This run uses the ASAP7 PDK with modified .lib files. The gates' delay, capacitance and power values were changed, so the results differ from those of the original ASAP7. The other PDK files (.lef, .gds, wire RC) are unchanged.

`config.mk`:
```
export PLATFORM = asap7
export DESIGN_NAME = mccu_flat
export DESIGN_NICKNAME = d
export VERILOG_FILES = /design/src/rtl/mccu_pkg.sv /design/src/rtl/mccu_if.sv /design/src/rtl/mccu_decode.sv /design/src/rtl/mccu.sv /design/src/flat_wrapper.sv
export SDC_FILE = /design/constraint.sdc
export NUM_CORES = 1
export LEC_CHECK = 0
export ABC_AREA = 1
export ABC_CLOCK_PERIOD_IN_PS = 220
export BUFFER_PORTS_ARGS = -buffer_cell BUFx2_ASAP7_75t_R
export CELL_PAD_IN_SITES_DETAIL_PLACEMENT = 0
export CELL_PAD_IN_SITES_GLOBAL_PLACEMENT = 2
export CORE_UTILIZATION = 25
export CORNER = TC
export DETAILED_ROUTE_END_ITERATION = 12
export PLACE_DENSITY = 0.83
export SYNTH_ARGS = -nofsm -noshare
export SYNTH_HDL_FRONTEND = slang
export SYNTH_SLANG_ARGS = --single-unit
export TC_NLDM_LIB_FILES = /design/modified/asap7sc7p5t_AO_RVT_TT_nldm_211120.lib /design/modified/asap7sc7p5t_INVBUF_RVT_TT_nldm_220122.lib /design/modified/asap7sc7p5t_OA_RVT_TT_nldm_211120.lib /design/modified/asap7sc7p5t_SIMPLE_RVT_TT_nldm_211120.lib /design/modified/asap7sc7p5t_SEQ_RVT_TT_nldm_220123.lib
```
`constraint.sdc`:
```
# times in ps, capacitances in fF
create_clock -name clk -period 220 [get_ports clk]
set_input_delay 11 -clock clk [delete_from_list [all_inputs] [get_ports clk]]
set_output_delay 11 -clock clk [all_outputs]
set_load 1 [all_outputs]
```
`src/rtl/mccu_pkg.sv`:
```
// Shared encodings for the multi-cycle control unit: FSM states, opcode/func
// fields, ALU codes, datapath mux selects and the decoded instruction class.
package mccu_pkg;

    localparam logic [2:0] S_IF  = 3'd0;
    localparam logic [2:0] S_ID  = 3'd1;
    localparam logic [2:0] S_EXE = 3'd2;
    localparam logic [2:0] S_MEM = 3'd3;
    localparam logic [2:0] S_WB  = 3'd4;

    localparam logic [5:0] OP_R    = 6'b000000;
    localparam logic [5:0] OP_ADDI = 6'b001000;
    localparam logic [5:0] OP_ANDI = 6'b001100;
    localparam logic [5:0] OP_ORI  = 6'b001101;
    localparam logic [5:0] OP_XORI = 6'b001110;
    localparam logic [5:0] OP_LUI  = 6'b001111;
    localparam logic [5:0] OP_LW   = 6'b100011;
    localparam logic [5:0] OP_SW   = 6'b101011;
    localparam logic [5:0] OP_BEQ  = 6'b000100;
    localparam logic [5:0] OP_BNE  = 6'b000101;
    localparam logic [5:0] OP_J    = 6'b000010;
    localparam logic [5:0] OP_JAL  = 6'b000011;

    localparam logic [5:0] FN_ADD = 6'b100000;
    localparam logic [5:0] FN_SUB = 6'b100010;
    localparam logic [5:0] FN_AND = 6'b100100;
    localparam logic [5:0] FN_OR  = 6'b100101;
    localparam logic [5:0] FN_XOR = 6'b100110;
    localparam logic [5:0] FN_SLL = 6'b000000;
    localparam logic [5:0] FN_SRL = 6'b000010;
    localparam logic [5:0] FN_SRA = 6'b000011;
    localparam logic [5:0] FN_JR  = 6'b001000;

    localparam logic [3:0] ALUC_ADD = 4'b0000;
    localparam logic [3:0] ALUC_SUB = 4'b0100;
    localparam logic [3:0] ALUC_AND = 4'b0001;
    localparam logic [3:0] ALUC_OR  = 4'b0101;
    localparam logic [3:0] ALUC_XOR = 4'b0010;
    localparam logic [3:0] ALUC_LUI = 4'b0110;
    localparam logic [3:0] ALUC_SLL = 4'b0011;
    localparam logic [3:0] ALUC_SRL = 4'b0111;
    localparam logic [3:0] ALUC_SRA = 4'b1111;

    localparam logic [1:0] PCS_ALU    = 2'b00;
    localparam logic [1:0] PCS_ALUOUT = 2'b01;
    localparam logic [1:0] PCS_REGA   = 2'b10;
    localparam logic [1:0] PCS_JUMP   = 2'b11;

    localparam logic [1:0] SRCB_REG  = 2'b00;
    localparam logic [1:0] SRCB_FOUR = 2'b01;
    localparam logic [1:0] SRCB_IMM  = 2'b10;
    localparam logic [1:0] SRCB_BR   = 2'b11;

    typedef enum logic [3:0] {
        C_RALU, C_IALU, C_LOAD, C_STORE, C_BRANCH,
        C_JUMP, C_JR, C_JAL, C_ILLEGAL
    } iclass_e;

    typedef struct packed {
        iclass_e    iclass;
        logic       is_bne;
        logic       shift;
        logic       sext;
        logic [3:0] aluc;
    } dec_t;

endpackage

```
`src/rtl/mccu_if.sv`:
```
// Control-unit <-> datapath bundle: IR fields and flags in, enables and mux selects out.
interface mccu_if #(parameter int ALUC_W = 4);
    logic [5:0]        op;
    logic [5:0]        func;
    logic              z;
    logic              mem_ready;
    logic              wpc;
    logic              wir;
    logic              wmem;
    logic              wreg;
    logic              iord;
    logic              m2reg;
    logic              regrt;
    logic              jal;
    logic              shift;
    logic              sext;
    logic              alusrca;
    logic [1:0]        alusrcb;
    logic [ALUC_W-1:0] aluc;
    logic [1:0]        pcsource;
    logic [2:0]        state;
    logic              illegal;

    modport master (
        input  op, func, z, mem_ready,
        output wpc, wir, wmem, wreg, iord, m2reg, regrt, jal, shift, sext,
               alusrca, alusrcb, aluc, pcsource, state, illegal
    );

    modport slave (
        output op, func, z, mem_ready,
        input  wpc, wir, wmem, wreg, iord, m2reg, regrt, jal, shift, sext,
               alusrca, alusrcb, aluc, pcsource, state, illegal
    );
endinterface

```
`src/rtl/mccu_decode.sv`:
```
// Combinational op/func decode into an instruction class plus the EXE-phase ALU controls.
module mccu_decode
    import mccu_pkg::*;
(
    input  logic [5:0] op,
    input  logic [5:0] func,
    output dec_t       dec
);

    always_comb begin
        dec = '{iclass: C_ILLEGAL, is_bne: 1'b0, shift: 1'b0, sext: 1'b0, aluc: ALUC_ADD};
        case (op)
            OP_R: begin
                case (func)
                    FN_ADD: begin dec.iclass = C_RALU; dec.aluc = ALUC_ADD; end
                    FN_SUB: begin dec.iclass = C_RALU; dec.aluc = ALUC_SUB; end
                    FN_AND: begin dec.iclass = C_RALU; dec.aluc = ALUC_AND; end
                    FN_OR:  begin dec.iclass = C_RALU; dec.aluc = ALUC_OR;  end
                    FN_XOR: begin dec.iclass = C_RALU; dec.aluc = ALUC_XOR; end
                    FN_SLL: begin dec.iclass = C_RALU; dec.aluc = ALUC_SLL; dec.shift = 1'b1; end
                    FN_SRL: begin dec.iclass = C_RALU; dec.aluc = ALUC_SRL; dec.shift = 1'b1; end
                    FN_SRA: begin dec.iclass = C_RALU; dec.aluc = ALUC_SRA; dec.shift = 1'b1; end
                    FN_JR:  dec.iclass = C_JR;
                    default: ;
                endcase
            end
            // logical immediates and lui zero-extend; arithmetic and address forms sign-extend
            OP_ADDI: begin dec.iclass = C_IALU;  dec.aluc = ALUC_ADD; dec.sext = 1'b1; end
            OP_ANDI: begin dec.iclass = C_IALU;  dec.aluc = ALUC_AND; end
            OP_ORI:  begin dec.iclass = C_IALU;  dec.aluc = ALUC_OR;  end
            OP_XORI: begin dec.iclass = C_IALU;  dec.aluc = ALUC_XOR; end
            OP_LUI:  begin dec.iclass = C_IALU;  dec.aluc = ALUC_LUI; end
            OP_LW:   begin dec.iclass = C_LOAD;  dec.aluc = ALUC_ADD; dec.sext = 1'b1; end
            OP_SW:   begin dec.iclass = C_STORE; dec.aluc = ALUC_ADD; dec.sext = 1'b1; end
            OP_BEQ:  begin dec.iclass = C_BRANCH; dec.aluc = ALUC_SUB; end
            OP_BNE:  begin dec.iclass = C_BRANCH; dec.aluc = ALUC_SUB; dec.is_bne = 1'b1; end
            OP_J:    dec.iclass = C_JUMP;
            OP_JAL:  dec.iclass = C_JAL;
            default: ;
        endcase
    end

endmodule

```
`src/rtl/mccu.sv`:
```
// Multi-cycle MIPS-subset control unit: registered phase state, Moore/Mealy
// control outputs derived from the phase, the decoded IR and the memory handshake.
//
//  state | meaning
//  IF    | fetch at PC, PC+4 -> PC and IR load once memory is ready
//  ID    | register read, branch target into ALU-out; jumps finish here
//  EXE   | ALU operation or branch compare/resolve
//  MEM   | data access at ALU-out address, held until memory is ready
//  WB    | register file write (ALU result or load data)
module mccu
    import mccu_pkg::*;
#(
    parameter int ALUC_W   = 4,
    parameter bit WAIT_MEM = 1'b1
) (
    input logic    clk,
    input logic    rst,
    mccu_if.master bus
);

    logic [2:0] state_q, state_d;
    dec_t       dec;
    logic       ready, taken;

    logic       wpc_c, wir_c, wmem_c, wreg_c, iord_c, m2reg_c, regrt_c, jal_c;
    logic       shift_c, sext_c, alusrca_c, illegal_c;
    logic [1:0] alusrcb_c, pcsource_c;
    logic [3:0] aluc_c;

    mccu_decode u_decode (
        .op   (bus.op),
        .func (bus.func),
        .dec  (dec)
    );

    assign ready = bus.mem_ready | ~WAIT_MEM;
    assign taken = dec.is_bne ? ~bus.z : bus.z;

    always_ff @(posedge clk) begin
        if (rst) state_q <= S_IF;
        else     state_q <= state_d;
    end

    always_comb begin
        state_d    = S_IF;
        wpc_c      = 1'b0;
        wir_c      = 1'b0;
        wmem_c     = 1'b0;
        wreg_c     = 1'b0;
        iord_c     = 1'b0;
        m2reg_c    = 1'b0;
        regrt_c    = 1'b0;
        jal_c      = 1'b0;
        shift_c    = 1'b0;
        sext_c     = 1'b0;
        alusrca_c  = 1'b0;
        illegal_c  = 1'b0;
        alusrcb_c  = SRCB_REG;
        pcsource_c = PCS_ALU;
        aluc_c     = ALUC_ADD;
        case (state_q)
            S_IF: begin
                alusrcb_c = SRCB_FOUR;
                wir_c     = ready;
                wpc_c     = ready;
                state_d   = ready ? S_ID : S_IF;
            end
            S_ID: begin
                alusrcb_c = SRCB_BR;
                case (dec.iclass)
                    C_JUMP:    begin wpc_c = 1'b1; pcsource_c = PCS_JUMP; end
                    C_JR:      begin wpc_c = 1'b1; pcsource_c = PCS_REGA; end
                    C_JAL: begin
                        wpc_c      = 1'b1;
                        pcsource_c = PCS_JUMP;
                        wreg_c     = 1'b1;
                        jal_c      = 1'b1;
                    end
                    C_ILLEGAL: illegal_c = 1'b1;
                    default:   state_d = S_EXE;
                endcase
            end
            S_EXE: begin
                alusrca_c = 1'b1;
                aluc_c    = dec.aluc;
                shift_c   = dec.shift;
                sext_c    = dec.sext;
                case (dec.iclass)
                    C_RALU:  begin alusrcb_c = SRCB_REG; state_d = S_WB;  end
                    C_IALU:  begin alusrcb_c = SRCB_IMM; state_d = S_WB;  end
                    C_LOAD,
                    C_STORE: begin alusrcb_c = SRCB_IMM; state_d = S_MEM; end
                    C_BRANCH: begin
                        alusrcb_c  = SRCB_REG;
                        wpc_c      = taken;
                        pcsource_c = PCS_ALUOUT;
                    end
                    default: ;
                endcase
            end
            S_MEM: begin
                iord_c = 1'b1;
                if (dec.iclass == C_STORE) begin
                    wmem_c  = ready;
                    state_d = ready ? S_IF : S_MEM;
                end else if (dec.iclass == C_LOAD) begin
                    state_d = ready ? S_WB : S_MEM;
                end
            end
            S_WB: begin
                wreg_c  = 1'b1;
                regrt_c = (dec.iclass == C_IALU) || (dec.iclass == C_LOAD);
                m2reg_c = (dec.iclass == C_LOAD);
            end
            default: ;
        endcase
    end

    // Outputs are forced quiet while rst is high so an access in flight cannot write.
    assign bus.wpc      = wpc_c & ~rst;
    assign bus.wir      = wir_c & ~rst;
    assign bus.wmem     = wmem_c & ~rst;
    assign bus.wreg     = wreg_c & ~rst;
    assign bus.iord     = iord_c & ~rst;
    assign bus.m2reg    = m2reg_c & ~rst;
    assign bus.regrt    = regrt_c & ~rst;
    assign bus.jal      = jal_c & ~rst;
    assign bus.shift    = shift_c & ~rst;
    assign bus.sext     = sext_c & ~rst;
    assign bus.alusrca  = alusrca_c & ~rst;
    assign bus.illegal  = illegal_c & ~rst;
    assign bus.alusrcb  = rst ? 2'b00 : alusrcb_c;
    assign bus.pcsource = rst ? 2'b00 : pcsource_c;
    assign bus.aluc     = rst ? '0 : ALUC_W'(aluc_c);
    assign bus.state    = rst ? S_IF : state_q;

endmodule

```
`src/flat_wrapper.sv`:
```
// flat-port wrapper written by rule: the top's interface ports become plain ports
module mccu_flat import mccu_pkg::*;
#(
    parameter int ALUC_W   = 4,
    parameter bit WAIT_MEM = 1'b1
)
  (clk, rst, bus_op, bus_func, bus_z, bus_mem_ready, bus_wpc, bus_wir, bus_wmem, bus_wreg, bus_iord, bus_m2reg, bus_regrt, bus_jal, bus_shift, bus_sext, bus_alusrca, bus_alusrcb, bus_aluc, bus_pcsource, bus_state, bus_illegal);
  mccu_if #(.ALUC_W(ALUC_W)) bus_i ();
  input logic clk;
  input logic rst;
  input wire logic [$bits(bus_i.op)-1:0] bus_op;
  input wire logic [$bits(bus_i.func)-1:0] bus_func;
  input wire logic [$bits(bus_i.z)-1:0] bus_z;
  input wire logic [$bits(bus_i.mem_ready)-1:0] bus_mem_ready;
  output wire logic [$bits(bus_i.wpc)-1:0] bus_wpc;
  output wire logic [$bits(bus_i.wir)-1:0] bus_wir;
  output wire logic [$bits(bus_i.wmem)-1:0] bus_wmem;
  output wire logic [$bits(bus_i.wreg)-1:0] bus_wreg;
  output wire logic [$bits(bus_i.iord)-1:0] bus_iord;
  output wire logic [$bits(bus_i.m2reg)-1:0] bus_m2reg;
  output wire logic [$bits(bus_i.regrt)-1:0] bus_regrt;
  output wire logic [$bits(bus_i.jal)-1:0] bus_jal;
  output wire logic [$bits(bus_i.shift)-1:0] bus_shift;
  output wire logic [$bits(bus_i.sext)-1:0] bus_sext;
  output wire logic [$bits(bus_i.alusrca)-1:0] bus_alusrca;
  output wire logic [$bits(bus_i.alusrcb)-1:0] bus_alusrcb;
  output wire logic [$bits(bus_i.aluc)-1:0] bus_aluc;
  output wire logic [$bits(bus_i.pcsource)-1:0] bus_pcsource;
  output wire logic [$bits(bus_i.state)-1:0] bus_state;
  output wire logic [$bits(bus_i.illegal)-1:0] bus_illegal;
  assign bus_i.op = bus_op;
  assign bus_i.func = bus_func;
  assign bus_i.z = bus_z;
  assign bus_i.mem_ready = bus_mem_ready;
  assign bus_wpc = bus_i.wpc;
  assign bus_wir = bus_i.wir;
  assign bus_wmem = bus_i.wmem;
  assign bus_wreg = bus_i.wreg;
  assign bus_iord = bus_i.iord;
  assign bus_m2reg = bus_i.m2reg;
  assign bus_regrt = bus_i.regrt;
  assign bus_jal = bus_i.jal;
  assign bus_shift = bus_i.shift;
  assign bus_sext = bus_i.sext;
  assign bus_alusrca = bus_i.alusrca;
  assign bus_alusrcb = bus_i.alusrcb;
  assign bus_aluc = bus_i.aluc;
  assign bus_pcsource = bus_i.pcsource;
  assign bus_state = bus_i.state;
  assign bus_illegal = bus_i.illegal;
  mccu #(.ALUC_W(ALUC_W), .WAIT_MEM(WAIT_MEM)) u_core (.clk(clk), .rst(rst), .bus(bus_i));
endmodule
```
`asap7_excerpts/config.mk`:
```
# Some lines of asap7/config.mk
# A value set with ?= is a default, which the design's own settings replace.
export DONT_USE_CELLS          = *x1p*_ASAP7* *xp*_ASAP7*
export DONT_USE_CELLS          += SDF* ICG*
export MIN_ROUTING_LAYER       ?= M2
export MIN_CLK_ROUTING_LAYER   ?= M4
export MAX_ROUTING_LAYER       ?= M7
```
`asap7_excerpts/tech.lef`:
```
# Some lines of asap7/lef/asap7_tech_1x_201209.lef
LAYER M1
  TYPE ROUTING ;
  DIRECTION VERTICAL ;
  PITCH 0.036 ;
  WIDTH 0.018 ;
END M1
LAYER M2
  TYPE ROUTING ;
  DIRECTION HORIZONTAL ;
  WIDTH 0.018 ;
  PITCH 0.045 0.036 ;
END M2
LAYER M3
  TYPE ROUTING ;
  DIRECTION VERTICAL ;
  PITCH 0.036 ;
  WIDTH 0.018 ;
END M3
LAYER M4
  TYPE ROUTING ;
  DIRECTION HORIZONTAL ;
  PITCH 0.048 ;
  WIDTH 0.024 ;
END M4
LAYER M5
  TYPE ROUTING ;
  DIRECTION VERTICAL ;
  PITCH 0.048 ;
  WIDTH 0.024 ;
END M5
LAYER M6
  TYPE ROUTING ;
  DIRECTION HORIZONTAL ;
  PITCH 0.064 ;
  WIDTH 0.032 ;
END M6
LAYER M7
  TYPE ROUTING ;
  DIRECTION VERTICAL ;
  PITCH 0.064 ;
  WIDTH 0.032 ;
  TYPE ROUTING ;
  DIRECTION VERTICAL ;
END M7
# Some lines of asap7/lef/asap7sc7p5t_28_R_1x_220121a.lef
SITE asap7sc7p5t
  CLASS CORE ;
  SIZE 0.054 BY 0.270 ;
END asap7sc7p5t
```
`asap7_excerpts/setRC.tcl`:
```
# Some lines of asap7/setRC.tcl
# kohm/um and fF/um, for estimates until the routed wires are extracted.
set_layer_rc -layer M2 -resistance 4.62311E-02 -capacitance 1.84542E-01
set_layer_rc -layer M3 -resistance 3.63251E-02 -capacitance 1.53955E-01
set_layer_rc -layer M4 -resistance 2.03083E-02 -capacitance 1.89434E-01
set_layer_rc -layer M5 -resistance 1.93005E-02 -capacitance 1.71593E-01
set_layer_rc -layer M6 -resistance 1.18619E-02 -capacitance 1.76146E-01
set_layer_rc -layer M7 -resistance 1.25311E-02 -capacitance 1.47030E-01
set_wire_rc -signal -resistance 3.23151E-02 -capacitance 1.73323E-01
set_wire_rc -clock -resistance 5.13971E-02 -capacitance 1.44549E-01
```
`asap7_excerpts/modified/cells.lib`:
```
/* Modified .lib (not the original ASAP7 values) */
/* An excerpt, not the whole library; the values are the modified ones that the flow read. Cells:
   for some kinds of gate, the type with the most instances after synthesis (run 1). It also covers
   part of the worst setup path after layout (run 1). Some of that path's arcs have their delay
   table, with only the index points near the path's slews and loads. Where several tables fit an
   arc's edges, the slowest sets its delay; tables that set no delay on this path are left out.
   Further tables are examples, with their first few index points only. Units and nominal
   conditions, the same in each file, are given once. Everything else is left out. */
/* /design/modified/asap7sc7p5t_AO_RVT_TT_nldm_211120.lib (modified) */
library (asap7sc7p5t_AO_RVT_TT_nldm_211120) {
  delay_model : table_lookup;
  capacitive_load_unit (1,ff);
  leakage_power_unit : "1pW";
  time_unit : "1ps";
  voltage_unit : "1V";
  input_threshold_pct_fall : 50;
  input_threshold_pct_rise : 50;
  nom_voltage : 0.7;
  output_threshold_pct_fall : 50;
  output_threshold_pct_rise : 50;
  slew_lower_threshold_pct_fall : 10;
  slew_lower_threshold_pct_rise : 10;
  slew_upper_threshold_pct_fall : 90;
  slew_upper_threshold_pct_rise : 90;
  lu_table_template (delay_template_7x7_x1) {
    variable_1 : input_net_transition;
    variable_2 : total_output_net_capacitance;
  }
  cell (AO21x1_ASAP7_75t_R) {
    area : 0.08748;
    pin (Y) {
      direction : output;
      function : "(A1 * A2) + (B)";
      max_capacitance : 46.08;
      timing () {
        related_pin : "B";
        timing_sense : positive_unate;
        timing_type : combinational;
        when : "(!A1 * A2)";
        cell_fall (delay_template_7x7_x1) {
          index_1 ("10, 20, 40");
          index_2 ("0.72, 1.44, 2.88, 5.76");
          values ( \
            "22.279, 25.361, 30.6771, 40.4516", \
            "24.8636, 27.9251, 33.25, 43.0318", \
            "29.2311, 32.3959, 37.8073, 47.6385" \
          );
        }
      }
    }
    pin (A1) {
      direction : input;
      capacitance : 0.795116;
    }
    pin (A2) {
      direction : input;
      capacitance : 0.815129;
    }
    pin (B) {
      direction : input;
      capacitance : 0.816154;
    }
  }
  cell (AOI21x1_ASAP7_75t_R) {
    area : 0.11664;
    leakage_power () {
      value : 55.862;
    }
    pin (Y) {
      direction : output;
      function : "(!A1 * !B) + (!A2 * !B)";
      max_capacitance : 23.04;
    }
    pin (A1) {
      direction : input;
      capacitance : 1.5909;
    }
    pin (A2) {
      direction : input;
      capacitance : 1.3775;
    }
    pin (B) {
      direction : input;
      capacitance : 1.62215;
    }
  }
}
/* /design/modified/asap7sc7p5t_INVBUF_RVT_TT_nldm_220122.lib (modified) */
library (asap7sc7p5t_INVBUF_RVT_TT_nldm_211120) {
  lu_table_template (delay_template_7x7_x1) {
    variable_1 : input_net_transition;
    variable_2 : total_output_net_capacitance;
  }
  cell (BUFx3_ASAP7_75t_R) {
    area : 0.08748;
    pin (Y) {
      direction : output;
      function : "A";
      max_capacitance : 92.16;
      timing () {
        related_pin : "A";
        timing_sense : positive_unate;
        timing_type : combinational;
        cell_rise (delay_template_7x7_x1) {
          index_1 ("5, 10");
          index_2 ("1.44, 2.88");
          values ( \
            "13.4956, 15.6138", \
            "15.055, 17.1627" \
          );
        }
      }
    }
    pin (A) {
      direction : input;
      capacitance : 0.686253;
    }
  }
  cell (BUFx6f_ASAP7_75t_R) {
    area : 0.1458;
    leakage_power () {
      value : 225.1;
    }
    pin (Y) {
      direction : output;
      function : "A";
      max_capacitance : 184.32;
    }
    pin (A) {
      direction : input;
      capacitance : 1.31113;
    }
  }
  cell (INVx1_ASAP7_75t_R) {
    area : 0.04374;
    leakage_power () {
      value : 27.1142;
    }
    pin (Y) {
      direction : output;
      function : "!A";
      max_capacitance : 46.08;
    }
    pin (A) {
      direction : input;
      capacitance : 0.836903;
    }
  }
  cell (INVx2_ASAP7_75t_R) {
    area : 0.05832;
    pin (Y) {
      direction : output;
      function : "!A";
      max_capacitance : 92.16;
      timing () {
        related_pin : "A";
        timing_sense : negative_unate;
        timing_type : combinational;
        cell_rise (delay_template_7x7_x1) {
          index_1 ("10, 20");
          index_2 ("1.44, 2.88");
          values ( \
            "6.45789, 8.72617", \
            "8.63515, 11.559" \
          );
        }
      }
    }
    pin (A) {
      direction : input;
      capacitance : 1.61029;
    }
  }
}
/* /design/modified/asap7sc7p5t_OA_RVT_TT_nldm_211120.lib (modified) */
library (asap7sc7p5t_OA_RVT_TT_nldm_211120) {
  lu_table_template (delay_template_7x7_x1) {
    variable_1 : input_net_transition;
    variable_2 : total_output_net_capacitance;
  }
  power_lut_template (power_template_7x7_x1) {
    variable_1 : input_transition_time;
    variable_2 : total_output_net_capacitance;
  }
  cell (OAI21x1_ASAP7_75t_R) {
    area : 0.11664;
    leakage_power () {
      value : 57.4348;
    }
    pin (Y) {
      direction : output;
      function : "(!A1 * !A2) + (!B)";
      max_capacitance : 46.08;
      timing () {
        related_pin : "B";
        timing_sense : negative_unate;
        timing_type : combinational;
        when : "(!A1 * A2)";
        cell_fall (delay_template_7x7_x1) {
          index_1 ("20, 40, 80");
          index_2 ("2.88, 5.76");
          values ( \
            "13.7548, 19.5716", \
            "17.7944, 24.413", \
            "23.4175, 32.0807" \
          );
        }
      }
      internal_power () {
        related_pin : "B";
        when : "(!A1 * A2)";
        rise_power (power_template_7x7_x1) {
          index_1 ("5, 10, 20");
          index_2 ("0.72, 1.44");
          values ( \
            "0.384218, 0.388345", \
            "0.373027, 0.3805", \
            "0.368163, 0.370347" \
          );
        }
      }
    }
    pin (A1) {
      direction : input;
      capacitance : 1.24589;
    }
    pin (A2) {
      direction : input;
      capacitance : 1.0668;
    }
    pin (B) {
      direction : input;
      capacitance : 1.40077;
    }
  }
}
/* /design/modified/asap7sc7p5t_SIMPLE_RVT_TT_nldm_211120.lib (modified) */
library (asap7sc7p5t_SIMPLE_RVT_TT_nldm_211120) {
  lu_table_template (delay_template_7x7_x1) {
    variable_1 : input_net_transition;
    variable_2 : total_output_net_capacitance;
  }
  power_lut_template (power_template_7x7_x1) {
    variable_1 : input_transition_time;
    variable_2 : total_output_net_capacitance;
  }
  cell (AND3x1_ASAP7_75t_R) {
    area : 0.08748;
    leakage_power () {
      value : 40.304;
    }
    pin (Y) {
      direction : output;
      function : "(A * B * C)";
      max_capacitance : 46.08;
      timing () {
        related_pin : "A";
        timing_sense : positive_unate;
        timing_type : combinational;
        cell_rise (delay_template_7x7_x1) {
          index_1 ("5, 10, 20");
          index_2 ("0.72, 1.44, 2.88");
          values ( \
            "26.9409, 31.5933, 39.5497", \
            "28.5348, 33.2453, 41.1103", \
            "32.0601, 36.6352, 44.5777" \
          );
        }
      }
    }
    pin (A) {
      direction : input;
      capacitance : 0.831555;
    }
    pin (B) {
      direction : input;
      capacitance : 0.779751;
    }
    pin (C) {
      direction : input;
      capacitance : 0.778729;
    }
  }
  cell (NAND2x1_ASAP7_75t_R) {
    area : 0.08748;
    leakage_power () {
      value : 33.7571;
    }
    pin (Y) {
      direction : output;
      function : "(!A) + (!B)";
      max_capacitance : 46.08;
    }
    pin (A) {
      direction : input;
      capacitance : 1.03969;
    }
    pin (B) {
      direction : input;
      capacitance : 1.03985;
    }
  }
  cell (NAND2x2_ASAP7_75t_R) {
    area : 0.1458;
    pin (Y) {
      direction : output;
      function : "(!A) + (!B)";
      max_capacitance : 92.16;
      timing () {
        related_pin : "B";
        timing_sense : negative_unate;
        timing_type : combinational;
        cell_fall (delay_template_7x7_x1) {
          index_1 ("10, 20");
          index_2 ("1.44, 2.88");
          values ( \
            "9.60497, 12.1443", \
            "12.0254, 15.3985" \
          );
        }
      }
    }
    pin (A) {
      direction : input;
      capacitance : 2.01815;
    }
    pin (B) {
      direction : input;
      capacitance : 2.1415;
    }
  }
  cell (NOR2x1_ASAP7_75t_R) {
    area : 0.08748;
    leakage_power () {
      value : 53.3408;
    }
    pin (Y) {
      direction : output;
      function : "(!A * !B)";
      max_capacitance : 46.08;
      timing () {
        related_pin : "B";
        timing_sense : negative_unate;
        timing_type : combinational;
        cell_rise (delay_template_7x7_x1) {
          index_1 ("5, 10, 20");
          index_2 ("1.44, 2.88, 5.76, 11.52");
          values ( \
            "8.81869, 13.3255, 22.1557, 39.8678", \
            "10.0562, 14.5142, 23.3902, 41.1233", \
            "12.5019, 17.0822, 25.9884, 43.6631" \
          );
        }
      }
      internal_power () {
        related_pin : "B";
        rise_power (power_template_7x7_x1) {
          index_1 ("5, 10");
          index_2 ("0.72, 1.44, 2.88");
          values ( \
            "0.216677, 0.220923, 0.223975", \
            "0.209807, 0.216342, 0.218154" \
          );
        }
      }
    }
    pin (A) {
      direction : input;
      capacitance : 1.00136;
    }
    pin (B) {
      direction : input;
      capacitance : 1.01718;
    }
  }
  cell (OR3x1_ASAP7_75t_R) {
    area : 0.08748;
    leakage_power () {
      value : 50.3811;
    }
    pin (Y) {
      direction : output;
      function : "(A) + (B) + (C)";
      max_capacitance : 46.08;
      timing () {
        related_pin : "A";
        timing_sense : positive_unate;
        timing_type : combinational;
        cell_rise (delay_template_7x7_x1) {
          index_1 ("5, 10");
          index_2 ("0.72, 1.44");
          values ( \
            "9.31329, 11.4555", \
            "10.4863, 12.6244" \
          );
        }
      }
      internal_power () {
        related_pin : "C";
        rise_power (power_template_7x7_x1) {
          index_1 ("5, 10");
          index_2 ("0.72, 1.44, 2.88");
          values ( \
            "0.0685849, 0.0714544, 0.0739302", \
            "0.0660561, 0.0688723, 0.0717973" \
          );
        }
      }
    }
    pin (A) {
      direction : input;
      capacitance : 0.550103;
    }
    pin (B) {
      direction : input;
      capacitance : 0.514348;
    }
    pin (C) {
      direction : input;
      capacitance : 0.514614;
    }
  }
  cell (XNOR2x2_ASAP7_75t_R) {
    area : 0.16038;
    leakage_power () {
      value : 106.442;
    }
    pin (Y) {
      direction : output;
      function : "(A * B) + (!A * !B)";
      max_capacitance : 92.16;
      timing () {
        related_pin : "A";
        timing_sense : positive_unate;
        timing_type : combinational;
        when : "B";
        cell_rise (delay_template_7x7_x1) {
          index_1 ("5, 10");
          index_2 ("1.44, 2.88");
          values ( \
            "15.4174, 18.0193", \
            "16.2303, 18.8319" \
          );
        }
      }
    }
    pin (A) {
      direction : input;
      capacitance : 1.30336;
    }
    pin (B) {
      direction : input;
      capacitance : 1.26007;
    }
  }
}
/* /design/modified/asap7sc7p5t_SEQ_RVT_TT_nldm_220123.lib (modified) */
library (asap7sc7p5t_SEQ_RVT_TT_nldm_220123) {
  lu_table_template (delay_template_7x7) {
    variable_1 : input_net_transition;
    variable_2 : total_output_net_capacitance;
  }
  cell (DFFHQNx1_ASAP7_75t_R) {
    area : 0.2916;
    leakage_power () {
      value : 105.679;
    }
    pin (QN) {
      direction : output;
      function : "IQN";
      max_capacitance : 46.08;
      timing () {
        related_pin : "CLK";
        timing_sense : non_unate;
        timing_type : rising_edge;
        cell_fall (delay_template_7x7) {
          index_1 ("5, 10");
          index_2 ("2.88, 5.76, 11.52");
          values ( \
            "78.9862, 95.6374, 123.284", \
            "81.3154, 97.9671, 125.607" \
          );
        }
      }
    }
    pin (CLK) {
      direction : input;
      capacitance : 0.465241;
    }
    pin (D) {
      direction : input;
      capacitance : 0.547646;
    }
    ff (IQN,IQNN) {
      clocked_on : "CLK";
      next_state : "!D";
    }
  }
}
```
(results with the modified .lib)
# Cells and area after synthesis (run 1), for the excerpt's cell types
# cell_type n area_um2
set synth_cells_by_type {}
lappend synth_cells_by_type {INVx1 30 1.312}
lappend synth_cells_by_type {NOR2x1 28 2.449}
lappend synth_cells_by_type {OR3x1 19 1.662}
lappend synth_cells_by_type {OAI21x1 15 1.750}
lappend synth_cells_by_type {NAND2x1 9 0.787}
lappend synth_cells_by_type {DFFHQNx1 3 0.875}
lappend synth_cells_by_type {AOI21x1 3 0.350}
lappend synth_cells_by_type {BUFx6f 2 0.292}
lappend synth_cells_by_type {NAND2x2 2 0.292}
lappend synth_cells_by_type {AND3x1 2 0.175}
lappend synth_cells_by_type {AO21x1 2 0.175}
lappend synth_cells_by_type {INVx2 2 0.117}
lappend synth_cells_by_type {XNOR2x2 1 0.160}
lappend synth_cells_by_type {{other types (13)} 31 3.630}
lappend synth_cells_by_type {{all cells} 149 14.026}

# Cell delays on the worst setup path of the routed design (run 1)
# Extracted parasitics: loads include the wires, and delays are computed at the effective capacitance, not at the whole load.
dict set report layout_path_start {
  path_kind {reg-to-output}
  launch_clock_arrival_ps 29.8
}
# cell_type arc edge_in_out wire_delay_in_ps input_slew_ps load_cap_fF cell_delay_ps out_arrival_ps
set layout_path_arcs {}
lappend layout_path_arcs {DFFHQNx1 {CLK to QN} {rise to fall} 0.0 7.9 3.21 82.2 111.9}
lappend layout_path_arcs {INVx3 {A to Y} {fall to rise} 0.3 50.5 3.79 16.1 128.3}
lappend layout_path_arcs {NAND2x2 {B to Y} {rise to fall} 0.4 19.0 2.09 13.2 141.9}
lappend layout_path_arcs {NOR2x1 {B to Y} {fall to rise} 0.2 15.1 1.61 11.8 153.9}
lappend layout_path_arcs {INVx1 {A to Y} {rise to fall} 0.1 15.5 2.39 11.7 165.7}
lappend layout_path_arcs {NOR2x1 {B to Y} {fall to rise} 0.3 15.7 3.01 16.2 182.2}
lappend layout_path_arcs {OAI21x1 {B to Y} {rise to fall} 0.4 27.2 3.02 15.4 198.0}
lappend layout_path_arcs {AO21x1 {B to Y} {fall to fall} 0.2 19.3 1.74 28.8 227.1}
lappend layout_path_arcs {INVx2 {A to Y} {fall to rise} 0.1 17.1 0.72 6.6 233.8}
lappend layout_path_arcs {BUFx3 {A to Y} {rise to rise} 0.0 6.4 1.15 13.5 247.3}
dict set report layout_path_end {
  arrival_time_ps 247.4
  t_required_ps 209.0
  setup_slack_ps -38.4
}

(results with the modified .lib)
==> reports/summary.log, run 1 <==
[cells_and_area] area added between synthesis and finish 46.05%
[cells_and_area] Regs by FF count u_core.state_q: 3 flops
[routing] wire length on M3 155 um
[clock_network] maximum count of clock buffers along a single path 2
[routing] Antenna Nets Post-Route 0
[floorplanning] Horiz. Die Dim 9.490 um
[floorplanning] number of primary I/O pins 39
[timing] crit path time final 258.4 ps
[global_routing] GRT Overall Usage 0.04830
[synth] Post-Synthesis Cell Area 14.03 um^2
[global_routing] global routing M4 resource utilization 0.01700
[power_and_ir_drop] leakage dissipation 11.06 nW
[synth] largest family of logic cells by synthesized area simple AND/OR/NAND/NOR gates
[synth] Unique masters post-synth 26
[outcome] failing checks negative setup slack
[timing] final number of setup-violating endpoints 17
[synth] ranking of synthesized cells by instance count INVx1_ASAP7_75t_R (30), NOR2x1_ASAP7_75t_R (28), OR3x1_ASAP7_75t_R (19)
[synth] synth warn 1
[synth] ys flop type DFFHQNx1_ASAP7_75t_R
[power_and_ir_drop] IR drop worst, VDD 0.0008533 V
[floorplanning] starting density of the core 0.2582
[clock_network] Sink Count 3
[place] Placed Instance Area 18.85 um^2
[routing] wire length per cell after detailed routing 1.345 um
[timing] part of the cycle the worst path needs 1.175
[global_routing] wire length of the first global-routing pass 555 um
[critical_path] crit path DAT 247 ps
[timing] Final Hold Vio Count 0
[critical_path] type of origin of the critical path flop
[timing] minimum setup slack in the final design -38.44 ps
[timing] slew at the pin closest to its max-slew limit 68.71 ps
[global_routing] M3 Track Usage GR 0.08939
[global_routing] M2 Usage GRT 0.1087
[routing] Routed M2 length 142 um
[timing] worst slew slack as a fraction of its limit 0.7853
[place] gp weighted congestion 0.5101
[global_routing] gr busiest metal M2
[synth] biggest area contributors in the synthesized netlist NOR2x1_ASAP7_75t_R (17%), OAI21x1_ASAP7_75t_R (12%), OR3x1_ASAP7_75t_R (12%)
[timing] final count of pins violating max slew 0
[critical_path] path type of the worst setup path flop to primary output
[synth] sequential element share of the synthesized area 0.06237
[power_and_ir_drop] Total Power Consumption 0.07069 mW
[routing] via-per-instance ratio 5.295
[synth] adder-cell share of the synthesized area 0
[timing] post-route clock skew 1.212 ps
[clock_network] H-tree levels 1
[cells_and_area] number of nets in the finished design 221
[synth] Syn Nets 165
[critical_path] Required @ worst endpoint 209 ps
[floorplanning] core area 54.33 um^2
[synth] area fraction of the dominant cell type after synthesis 0.1746
[power_and_ir_drop] P per Cell Area 3451 nW/um^2
[synth] cell with the most instances after synthesis INVx1_ASAP7_75t_R
[cells_and_area] final cell area excluding filler cells 20.48 um^2
[global_routing] number of global-route vias before repair 1,344
[floorplanning] Die Outline Area 90.06 um^2
[cells_and_area] antenna fix cells 0
[timing] setup repair after global routing missed its margin yes
[job] maxcap violations 0
[clock_network] Clk pin slew, worst setup/hold paths 8 ps
[clock_network] master cell of the clock root buffer BUFx2_ASAP7_75t_R
[floorplanning] std cell rows 27
[global_routing] pin count of the biggest net entering global routing 13
[synth] synthesized area per cell 0.09413 um^2
[critical_path] CP max FO 3
[worst_hold_path] classification of the worst-slack hold path input port to flop
[synth] Synth async-reset ratio 0
[outcome] run status finished with violations
[routing] routed via count 1,366
[synth] parity-gate share of the synthesized area counting xor and xnor cells 0.01143
[clock_network] cts bufs inserted 3
[cells_and_area] flip-flop count of the largest register, all copies and words added 3
[routing] DR pass1 iterations 3
[synth] post-synthesis register bit count 3
[synth] post-synthesis simple-gate area fraction 0.5655
[place] number of input and output port buffers inserted 38
[place] half-perimeter wire length after detailed placement 300.7 um
[synth] leading area contributor after synthesis NOR2x1_ASAP7_75t_R
[routing] M4 WL 29 um
[timing] Fmax 3.869 GHz
[global_routing] sum of overflow across all layers after global routing 0
[routing] Detailed Route Iter0 Violations 7
[synth] compound-cell area share of the yosys netlist 0.2277
[clock_network] latest clock arrival within the worst-skew pair 30 ps
[cells_and_area] Reg with most FFs u_core.state_q
[routing] detailed-route DRC error count 0
[synth] Syn Inst Count 149
[critical_path] type of destination of the critical path primary output
[cells_and_area] proportion of layout cells with a drive suffix above 1 0.4216
[clock_network] CTS tree built
[floorplanning] die height 9.490 um
[routing] wire length after detailed routing 347 um
[stage by stage]
step / setup slack [ps] / instances / hold WS, ps / TNS [ps] / util
final: -38.44 / 258 / 24.75 / -406.5 / 0.3771
after global routing: -45.94 / 258 / 26.62 / -534.8 / 0.3771
after CTS: -35.04 / 257 / 23.89 / -388.3 / 0.3717
after detailed placement: -3.670 / 247 / 57.32 / -9.838 / 0.3470
after global placement: -1.579 / 247 / 57.65 / -1.902 / 0.3470
after floorplan: -4.465 / 149 / 18.47 / -4.465 / -
[path summary, 6_finish.rpt]
| kind | start | end | slack (ps) | cells after the start |
|---|---|---|---|---|
| worst max-delay path | u_core.state_q[1] | bus_aluc[2] | -38 | 9 |
| worst min-delay path | bus_mem_ready | u_core.state_q[1] | 25 | 7 |
| worst max register to register | u_core.state_q[1] | u_core.state_q[2] | 14 | 8 |
| worst min register to register | u_core.state_q[2] | u_core.state_q[1] | 101 | 5 |
[area by class of cell]
cell class | instances | area (um^2)
multi-input combinational | 110 | 11.46
sequential | 3 | 0.8748
fill | 310 | 33.84
clock buffer | 4 | 0.2916
timing repair buffer | 54 | 4.739
tap | 54 | 1.575
inverter | 33 | 1.545
[kinds of logic (layout without fill, tap and decap cells)]
logic type	after synthesis	in the layout
and+or+nand+nor	82	82
AOI/OAI and AO/OA	27	27
xor gates and xnor gates	1	1
buffers and inverters	36	91
DFF	3	3
[power breakdown]
| part | total, mW | internal (mW) | switching, mW |
|---|---|---|---|
| Combinational | 0.0394 | 0.0137 | 0.0257 |
| Clock | 0.0201 | 0.0116 | 0.00853 |
| Sequential | 0.0111 | 0.0108 | 0.000324 |
[worst max-delay path, stage by stage, from the launching register on]
cell and delay, ps:
DFFHQNx1_ASAP7_75t_R 82, INVx3_ASAP7_75t_R 16, NAND2x2_ASAP7_75t_R 13, NOR2x1_ASAP7_75t_R 12, INVx1_ASAP7_75t_R 12, NOR2x1_ASAP7_75t_R 16
OAI21x1_ASAP7_75t_R 15, AO21x1_ASAP7_75t_R 29, INVx2_ASAP7_75t_R 7, BUFx3_ASAP7_75t_R 13
[cell usage in the layout (no fill, tap or decap), types with 2 or more instances in the layout]
master / count
INVx2_ASAP7_75t_R: 2
AND3x1_ASAP7_75t_R: 2
NAND2x2_ASAP7_75t_R: 3
OA211x2_ASAP7_75t_R: 2
BUFx3_ASAP7_75t_R: 30
OR3x1_ASAP7_75t_R: 19
OR2x2_ASAP7_75t_R: 8
NOR2x1_ASAP7_75t_R: 26
BUFx2_ASAP7_75t_R: 23
DFFHQNx1_ASAP7_75t_R: 3
NOR2x2_ASAP7_75t_R: 2
NOR3x1_ASAP7_75t_R: 6
AOI21x1_ASAP7_75t_R: 3
INVx1_ASAP7_75t_R: 29
OA21x2_ASAP7_75t_R: 3
AO21x1_ASAP7_75t_R: 2
OR4x1_ASAP7_75t_R: 4
BUFx6f_ASAP7_75t_R: 5
NAND2x1_ASAP7_75t_R: 8
OAI21x1_ASAP7_75t_R: 15
[metal layers]
layer | part of all wire | vias up
M2 | 0.41 | 684
M5 | 0.055 | 0
M1 | - | 589
M6 | 0 | 0
M3 | 0.45 | 70
M4 | 0.084 | 23
M7 | 0 | -
[repair_timing]
item | CTS | global route
hold buffers | 0 | 0
gates resized for setup | 24 | 5
setup buffers | 6 | 2
pin swaps | 8 | 4
endpoints found under the setup margin | 17 | 19
Note: power is estimated with default switching activity, not from simulation.
==> inputs of run 2 (changes only) <==
- ABC_AREA: 1 -> not set
- CORE_UTILIZATION: 25 -> 24
(results with the modified .lib)
==> run 2 against run 1 <==
The flow still finishes with violations (negative setup slack). Highest routed layer unchanged. Total power is 14% higher. Combinational power is 25% higher. Register-to-register slack worse by 41 ps. Final area is 4.0% higher. Clock power hardly changed.
==> reports/summary.log, run 2 <==
[routing] DR pass1 iterations 2
[power_and_ir_drop] switching share of power 0.4585
[critical_path] CP Cell Sequence NOR2x1 -> AND3x4 -> AND3x4 -> AND4x1 -> BUFx3
[routing] wire length per cell after detailed routing 1.468 um
[outcome] run status finished with violations
[clock_network] H-tree levels 1
[timing] Fmax 3.752 GHz
[routing] wire length after detailed routing 367 um
[critical_path] Required @ worst endpoint 209 ps
[place] DP Worst Slack -28.25 ps
[cells_and_area] commonest cells after routing, fill and taps aside BUFx3_ASAP7_75t_R (49), BUFx2_ASAP7_75t_R (29), INVx1_ASAP7_75t_R (14), OA21x2_ASAP7_75t_R (12), BUFx6f_ASAP7_75t_R (11)
[synth] post-synthesis register bit count 3
[timing] minimum setup slack in the final design -46.54 ps
[routing] via-per-instance ratio 5.752
[critical_path] type of destination of the critical path primary output
[cells_and_area] proportion of layout cells with a drive suffix above 1 0.6550
[timing] Final Hold Vio Count 0
[clock_network] maximum count of clock buffers along a single path 2
[global_routing] pin count of the biggest net entering global routing 8
[power_and_ir_drop] P per Cell Area 3772 nW/um^2
[power_and_ir_drop] Comb power frac 0.611
[routing] routed via count 1,438
[critical_path] highest cell delay on the worst timing path 72 ps
[floorplanning] std cell rows 25
[global_routing] wire length of the first global-routing pass 608 um
[cells_and_area] flip-flop count of the largest register, all copies and words added 3
[floorplanning] core area 47.39 um^2
[critical_path] CP dominant cell by count AND3x4_ASAP7_75t_R
[timing] setup repair after global routing missed its margin yes
[timing] minimum hold slack 22.12 ps
[power_and_ir_drop] fraction of power consumed by sequential logic 0.139
[synth] sequential element share of the synthesized area 0.07308
[cells_and_area] Reg with most FFs u_core.state_q
[place] half-perimeter wire length after detailed placement 299.2 um
[routing] Detailed Route Iter0 Violations 36
[synth] synth warn 1
[critical_path] CP max stage cell DFFHQNx1_ASAP7_75t_R
[timing] post-route clock skew 0.9901 ps
[power_and_ir_drop] Sw Pwr 0.03684 mW
[timing] worst slew slack as a fraction of its limit 0.8134
[power_and_ir_drop] Clock power frac 0.250
[timing] crit path time final 266.5 ps
[routing] detailed-route DRC error count 0
[timing] slew at the pin closest to its max-slew limit 59.72 ps
[clock_network] Sink Count 3
[global_routing] GRT Overall Usage 0.05791
[timing] final number of setup-violating endpoints 20
[clock_network] CTS tree built
[global_routing] sum of overflow across all layers after global routing 0
[clock_network] latest clock arrival within the worst-skew pair 30 ps
[synth] area fraction of the dominant cell type after synthesis 0.1023
[clock_network] Clk pin slew, worst setup/hold paths 8 ps
[synth] synthesized area per cell 0.09893 um^2
[job] maxcap violations 0
[critical_path] CP max FO 3
[synth] ys flop type DFFHQNx1_ASAP7_75t_R
[cells_and_area] final cell area excluding filler cells 21.30 um^2
[synth] Syn Nets 137
[critical_path] combined buffer and inverter count along the critical path 1
[timing] part of the cycle the worst path needs 1.212
[critical_path] type of origin of the critical path flop
[floorplanning] starting density of the core 0.2526
[power_and_ir_drop] leakage dissipation 12.86 nW
[synth] Synth async-reset ratio 0
[critical_path] path type of the worst setup path flop to primary output
[clock_network] master cell of the clock root buffer BUFx2_ASAP7_75t_R
[place] number of input and output port buffers inserted 38
[power_and_ir_drop] internal power 0.04350 mW
[synth] Unique masters post-synth 33
[critical_path] cell family with the largest share of critical-path delay simple AND/OR/NAND/NOR gates
[synth] ranking of synthesized cells by instance count INVx1_ASAP7_75t_R (15), OA21x2_ASAP7_75t_R (12), AND3x1_ASAP7_75t_R (11), NOR2x1_ASAP7_75t_R (11), AO21x1_ASAP7_75t_R (10)
[place] Placed Instance Area 19.04 um^2
[cells_and_area] area added between synthesis and finish 77.96%
[outcome] failing checks negative setup slack
[place] gp weighted congestion 0.5202
[floorplanning] Horiz. Die Dim 9.062 um
[cells_and_area] antenna fix cells 0
[critical_path] crit path DAT 256 ps
[global_routing] number of global-route vias before repair 1,454
[cells_and_area] Regs by FF count u_core.state_q: 3 flops
[synth] biggest area contributors in the synthesized netlist OA21x2_ASAP7_75t_R (10%), AND3x1_ASAP7_75t_R (8.0%), NOR2x1_ASAP7_75t_R (8.0%)
[synth] leading area contributor after synthesis OA21x2_ASAP7_75t_R
[cells_and_area] number of nets in the finished design 217
[synth] Syn Inst Count 121
[floorplanning] Die Outline Area 82.12 um^2
[power_and_ir_drop] IR drop worst, VDD 0.0008261 V
[floorplanning] die height 9.062 um
[floorplanning] number of primary I/O pins 39
[worst_hold_path] classification of the worst-slack hold path input port to flop
[clock_network] cts bufs inserted 3
[synth] Post-Synthesis Cell Area 11.97 um^2
[cells_and_area] fill count 256
[power_and_ir_drop] Total Power Consumption 0.08036 mW
[routing] Antenna Nets Post-Route 0
[cells_and_area] most common library cell in the layout ignoring fill and taps BUFx3_ASAP7_75t_R
[synth] cell with the most instances after synthesis INVx1_ASAP7_75t_R
[timing] final count of pins violating max slew 0
[timing] setup TNS -649.3 ps
## run 2: changes by cell type in the layout (fill, tap and decap cells not counted), sizes merged, moves of 5 or more
cell | before | now
AND2 | 1 | 6
AND3 | 2 | 12
AND4 | 0 | 10
AO21 | 2 | 11
BUF | 58 | 89
INV | 33 | 16
NAND2 | 11 | 1
NOR2 | 28 | 11
NOR3 | 6 | 0
OA21 | 3 | 12
OAI21 | 15 | 2
OR2 | 10 | 3
OR3 | 19 | 7
## run 2: cells by family after synthesis
kind of cell,after synthesis,share of synthesized area
simple gates,56,0.4458
compound gates,35,0.3167
buf+inv,26,0.1510
flops,3,0.07308
xor+xnor,1,0.01340
## run 2: through the flow
| step | std cells | utilization |
|---|---|---|
| after floorplan | 121 | - |
| after global placement | 238 | 0.4018 |
| after detailed placement | 238 | 0.4018 |
| after CTS | 247 | 0.4400 |
| after global routing | 250 | 0.4495 |
| final | 250 | 0.4495 |
## run 2: timing repair
item / CTS / global route
endpoints found under the hold margin: 0 / 0
gates resized for setup: 23 / 6
hold buffers: 0 / 0
endpoints found under the setup margin: 21 / 22
pin swaps: 11 / 1
setup buffers: 5 / 3
## run 2: power by group through the flow
stage          clock network, mW  registers (mW)  logic, mW
6_report                  0.0201          0.0112     0.0491
5_1_grt                   0.0217          0.0112     0.0514
4_1_cts                   0.0203          0.0112     0.0487
3_5_place_dp                   0          0.0113     0.0467
3_3_place_gp                   0          0.0113     0.0461
2_1_floorplan                  0          0.0113     0.0309
## run 2: path summary, 6_finish.rpt
kind	start	endpoint	slack [ps]	cells past startpoint
hold / removal	bus_mem_ready	u_core.state_q[0]	22	4
hold reg to reg	u_core.state_q[0]	u_core.state_q[0]	116	3
setup reg to reg	u_core.state_q[1]	u_core.state_q[1]	-28	8
setup / recovery	u_core.state_q[1]	bus_aluc[3]	-47	5
## run 2: cell type report
class                      count  area, um^2  share of cell area
inverter                      16      0.7290             0.03422
clock buffer                   4      0.2916             0.01369
sequential                     3      0.8748             0.04107
multi-input combinational     92       10.24              0.4805
tap                           50       1.458             0.06845
timing repair buffer          85       7.713              0.3621
## run 2: metal layers
layer	vias to the layer above	GRT usage	wire length (um)
M1	594	-	-
M2	757	0.1106	134
M3	69	0.1217	177
M4	18	0.02740	38
M5	0	0.02056	17
M6	0	0	0
M7	-	0	0
## run 2: worst min-delay path: cells and delay by family
kind	cells	cell delay [ps]
AOI/OAI and AO/OA	2	32
buffers and inverters	2	24
==> inputs of run 3 (changes only) <==
- CORE_ASPECT_RATIO: not set -> 1.5
(results with the modified .lib)
==> run 3 against run 2 <==
The run still ends with negative setup slack unresolved. Final area is 1.2% lower. Hold slack worse by 1.9 ps. Register-to-register slack improved by 9 ps. Global-route usage fell by 0.22 points. Count of clock-buffer cells in the layout unchanged. Sequential share of layout area rose by 0.051 points. Combinational power about the same. Core utilization fell by 1.0 points. Highest routed layer unchanged.
==> reports/summary.log, run 3 (same netlist as run 2, synthesis figures left out) <==
[outcome] run status finished with violations
[outcome] failing checks negative setup slack
[timing] slew at the pin closest to its max-slew limit 50.30 ps
[global_routing] GRT Overall Usage 0.05570
[critical_path] path type of the worst setup path flop to primary output
[routing] routed via count 1,403
[timing] minimum setup slack in the final design -48.18 ps
[timing] Fmax 3.729 GHz
[clock_network] master cell of the clock root buffer BUFx2_ASAP7_75t_R
[cells_and_area] commonest cells after routing, fill and taps aside BUFx3_ASAP7_75t_R (54), BUFx2_ASAP7_75t_R (29), INVx1_ASAP7_75t_R (14), OA21x2_ASAP7_75t_R (12), AO21x1_ASAP7_75t_R (10)
[floorplanning] Horiz. Die Dim 7.766 um
[timing] final number of setup-violating endpoints 20
[routing] wire length per cell after detailed routing 1.399 um
[job] maxcap violations 0
[global_routing] wire length of the first global-routing pass 600 um
[clock_network] CTS tree built
[place] number of placed instances, taps included 253
[routing] detailed-route DRC error count 0
[clock_network] latest clock arrival within the worst-skew pair 31 ps
[critical_path] type of origin of the critical path flop
[critical_path] CP max stage cell DFFHQNx1_ASAP7_75t_R
[power_and_ir_drop] leakage dissipation 12.29 nW
[critical_path] CP max FO 3
[worst_hold_path] classification of the worst-slack hold path input port to flop
[cells_and_area] Reg with most FFs u_core.state_q
[critical_path] CP Cell Sequence BUFx3 -> INVx2 -> AND4x2 -> BUFx3 -> AND4x2 -> BUFx3
[clock_network] maximum count of clock buffers along a single path 2
[cells_and_area] proportion of layout cells with a drive suffix above 1 0.6468
[floorplanning] std cell rows 31
[floorplanning] core area 47.91 um^2
[clock_network] cts bufs inserted 3
[clock_network] CTS Hold Bufs 0
[critical_path] cell family with the largest share of critical-path delay simple AND/OR/NAND/NOR gates
[cells_and_area] most common library cell in the layout ignoring fill and taps BUFx3_ASAP7_75t_R
[cells_and_area] number of nets in the finished design 218
[place] number of input and output port buffers inserted 38
[cells_and_area] antenna fix cells 0
[floorplanning] starting density of the core 0.2498
[timing] post-route clock skew 1.106 ps
[critical_path] combined buffer and inverter count along the critical path 4
[place] half-perimeter wire length after detailed placement 313.2 um
[timing] crit path time final 268.2 ps
[cells_and_area] register area 0.8748 um^2
[power_and_ir_drop] Total Power Consumption 0.08075 mW
[cells_and_area] Regs by FF count u_core.state_q: 3 flops
[critical_path] type of destination of the critical path primary output
[power_and_ir_drop] P per Cell Area 3838 nW/um^2
[critical_path] crit path DAT 257 ps
[routing] wire length after detailed routing 368 um
[critical_path] CP dominant cell by count BUFx3_ASAP7_75t_R
[routing] via-per-instance ratio 5.335
[power_and_ir_drop] IR drop worst, VDD 0.002242 V
[critical_path] highest cell delay on the worst timing path 73 ps
[cells_and_area] area added between synthesis and finish 75.76%
[floorplanning] number of primary I/O pins 39
[place] Placed Instance Area 19.36 um^2
[clock_network] Clk pin slew, worst setup/hold paths 9 ps
[cells_and_area] area used by multi-input combinational logic 9.769 um^2
[global_routing] pin count of the biggest net entering global routing 8
[cells_and_area] number of standard cells in the layout, taps in and fillers out 263
[clock_network] Sink Count 3
[timing] Final Hold Vio Count 0
[routing] DR pass1 iterations 3
[timing] part of the cycle the worst path needs 1.219
[cells_and_area] fill count 279
[place] gp weighted congestion 0.5009
[routing] Detailed Route Iter0 Violations 38
[timing] final count of pins violating max slew 0
[global_routing] sum of overflow across all layers after global routing 0
[timing] setup repair after global routing missed its margin yes
[global_routing] number of global-route vias before repair 1,471
[timing] worst slew slack as a fraction of its limit 0.8428
[cells_and_area] final cell area excluding filler cells 21.04 um^2
[floorplanning] die height 10.65 um
[critical_path] Required @ worst endpoint 209 ps
[cells_and_area] flip-flop count of the largest register, all copies and words added 3
[clock_network] H-tree levels 1
[floorplanning] Die Outline Area 82.70 um^2
[routing] Antenna Nets Post-Route 0
[run 3: worst reg2reg max path: stages, from the launching register on]
cell	delay, ps
DFFHQNx1_ASAP7_75t_R	73
BUFx3_ASAP7_75t_R	27
INVx2_ASAP7_75t_R	8
AND4x2_ASAP7_75t_R	45
AND5x1_ASAP7_75t_R	50
AO21x2_ASAP7_75t_R	20
[run 3: worst paths after layout]
path	startpoint	slack, ps	cells after the start	to
max	u_core.state_q[1]	-48	6	bus_wmem
min	bus_mem_ready	20	4	u_core.state_q[0]
max reg2reg	u_core.state_q[1]	-19	5	u_core.state_q[2]
min reg2reg	u_core.state_q[0]	116	3	u_core.state_q[0]
[run 3: what timing repair did]
action / 4_1_cts / 5_1_grt
endpoints found under the setup margin: 19 / 22
gates resized for setup: 9 / 20
setup buffers: 3 / 3
pin swaps: 4 / 6
[run 3: layout make-up]
cell class | instances | share of cell area
Clock buffer | 4 | 0.01386
Inverter | 16 | 0.03465
Multi-Input combinational cell | 92 | 0.4643
Sequential cell | 3 | 0.04158
Tap cell | 62 | 0.08593
Timing Repair Buffer | 86 | 0.3597
[run 3: where the power goes]
part           total, mW  internal [mW]  switching (mW)
combinational     0.0491         0.0213          0.0278
clock             0.0205         0.0116         0.00885
sequential        0.0112         0.0108        0.000378
[run 3: through the flow]
step                        util  setup WS, ps  hold slack [ps]  setup TNS (ps)
after CTS                 0.4221        -49.54            19.11          -646.6
after global placement    0.4041        -20.36            52.53          -125.7
final                     0.4391        -48.18            20.20          -569.7
after global routing      0.4391        -53.97            19.61          -697.3
after floorplan                -        -37.86            31.14          -101.6
after detailed placement  0.4041        -22.28            53.51          -143.5
[run 3: per-layer routing]
metal  GRT usage  routed length [um]
M3        0.1222                 187
M4       0.02400                  27
M7             0                   0
M6             0                   0
M2        0.1065                 134
M5       0.01542                  19
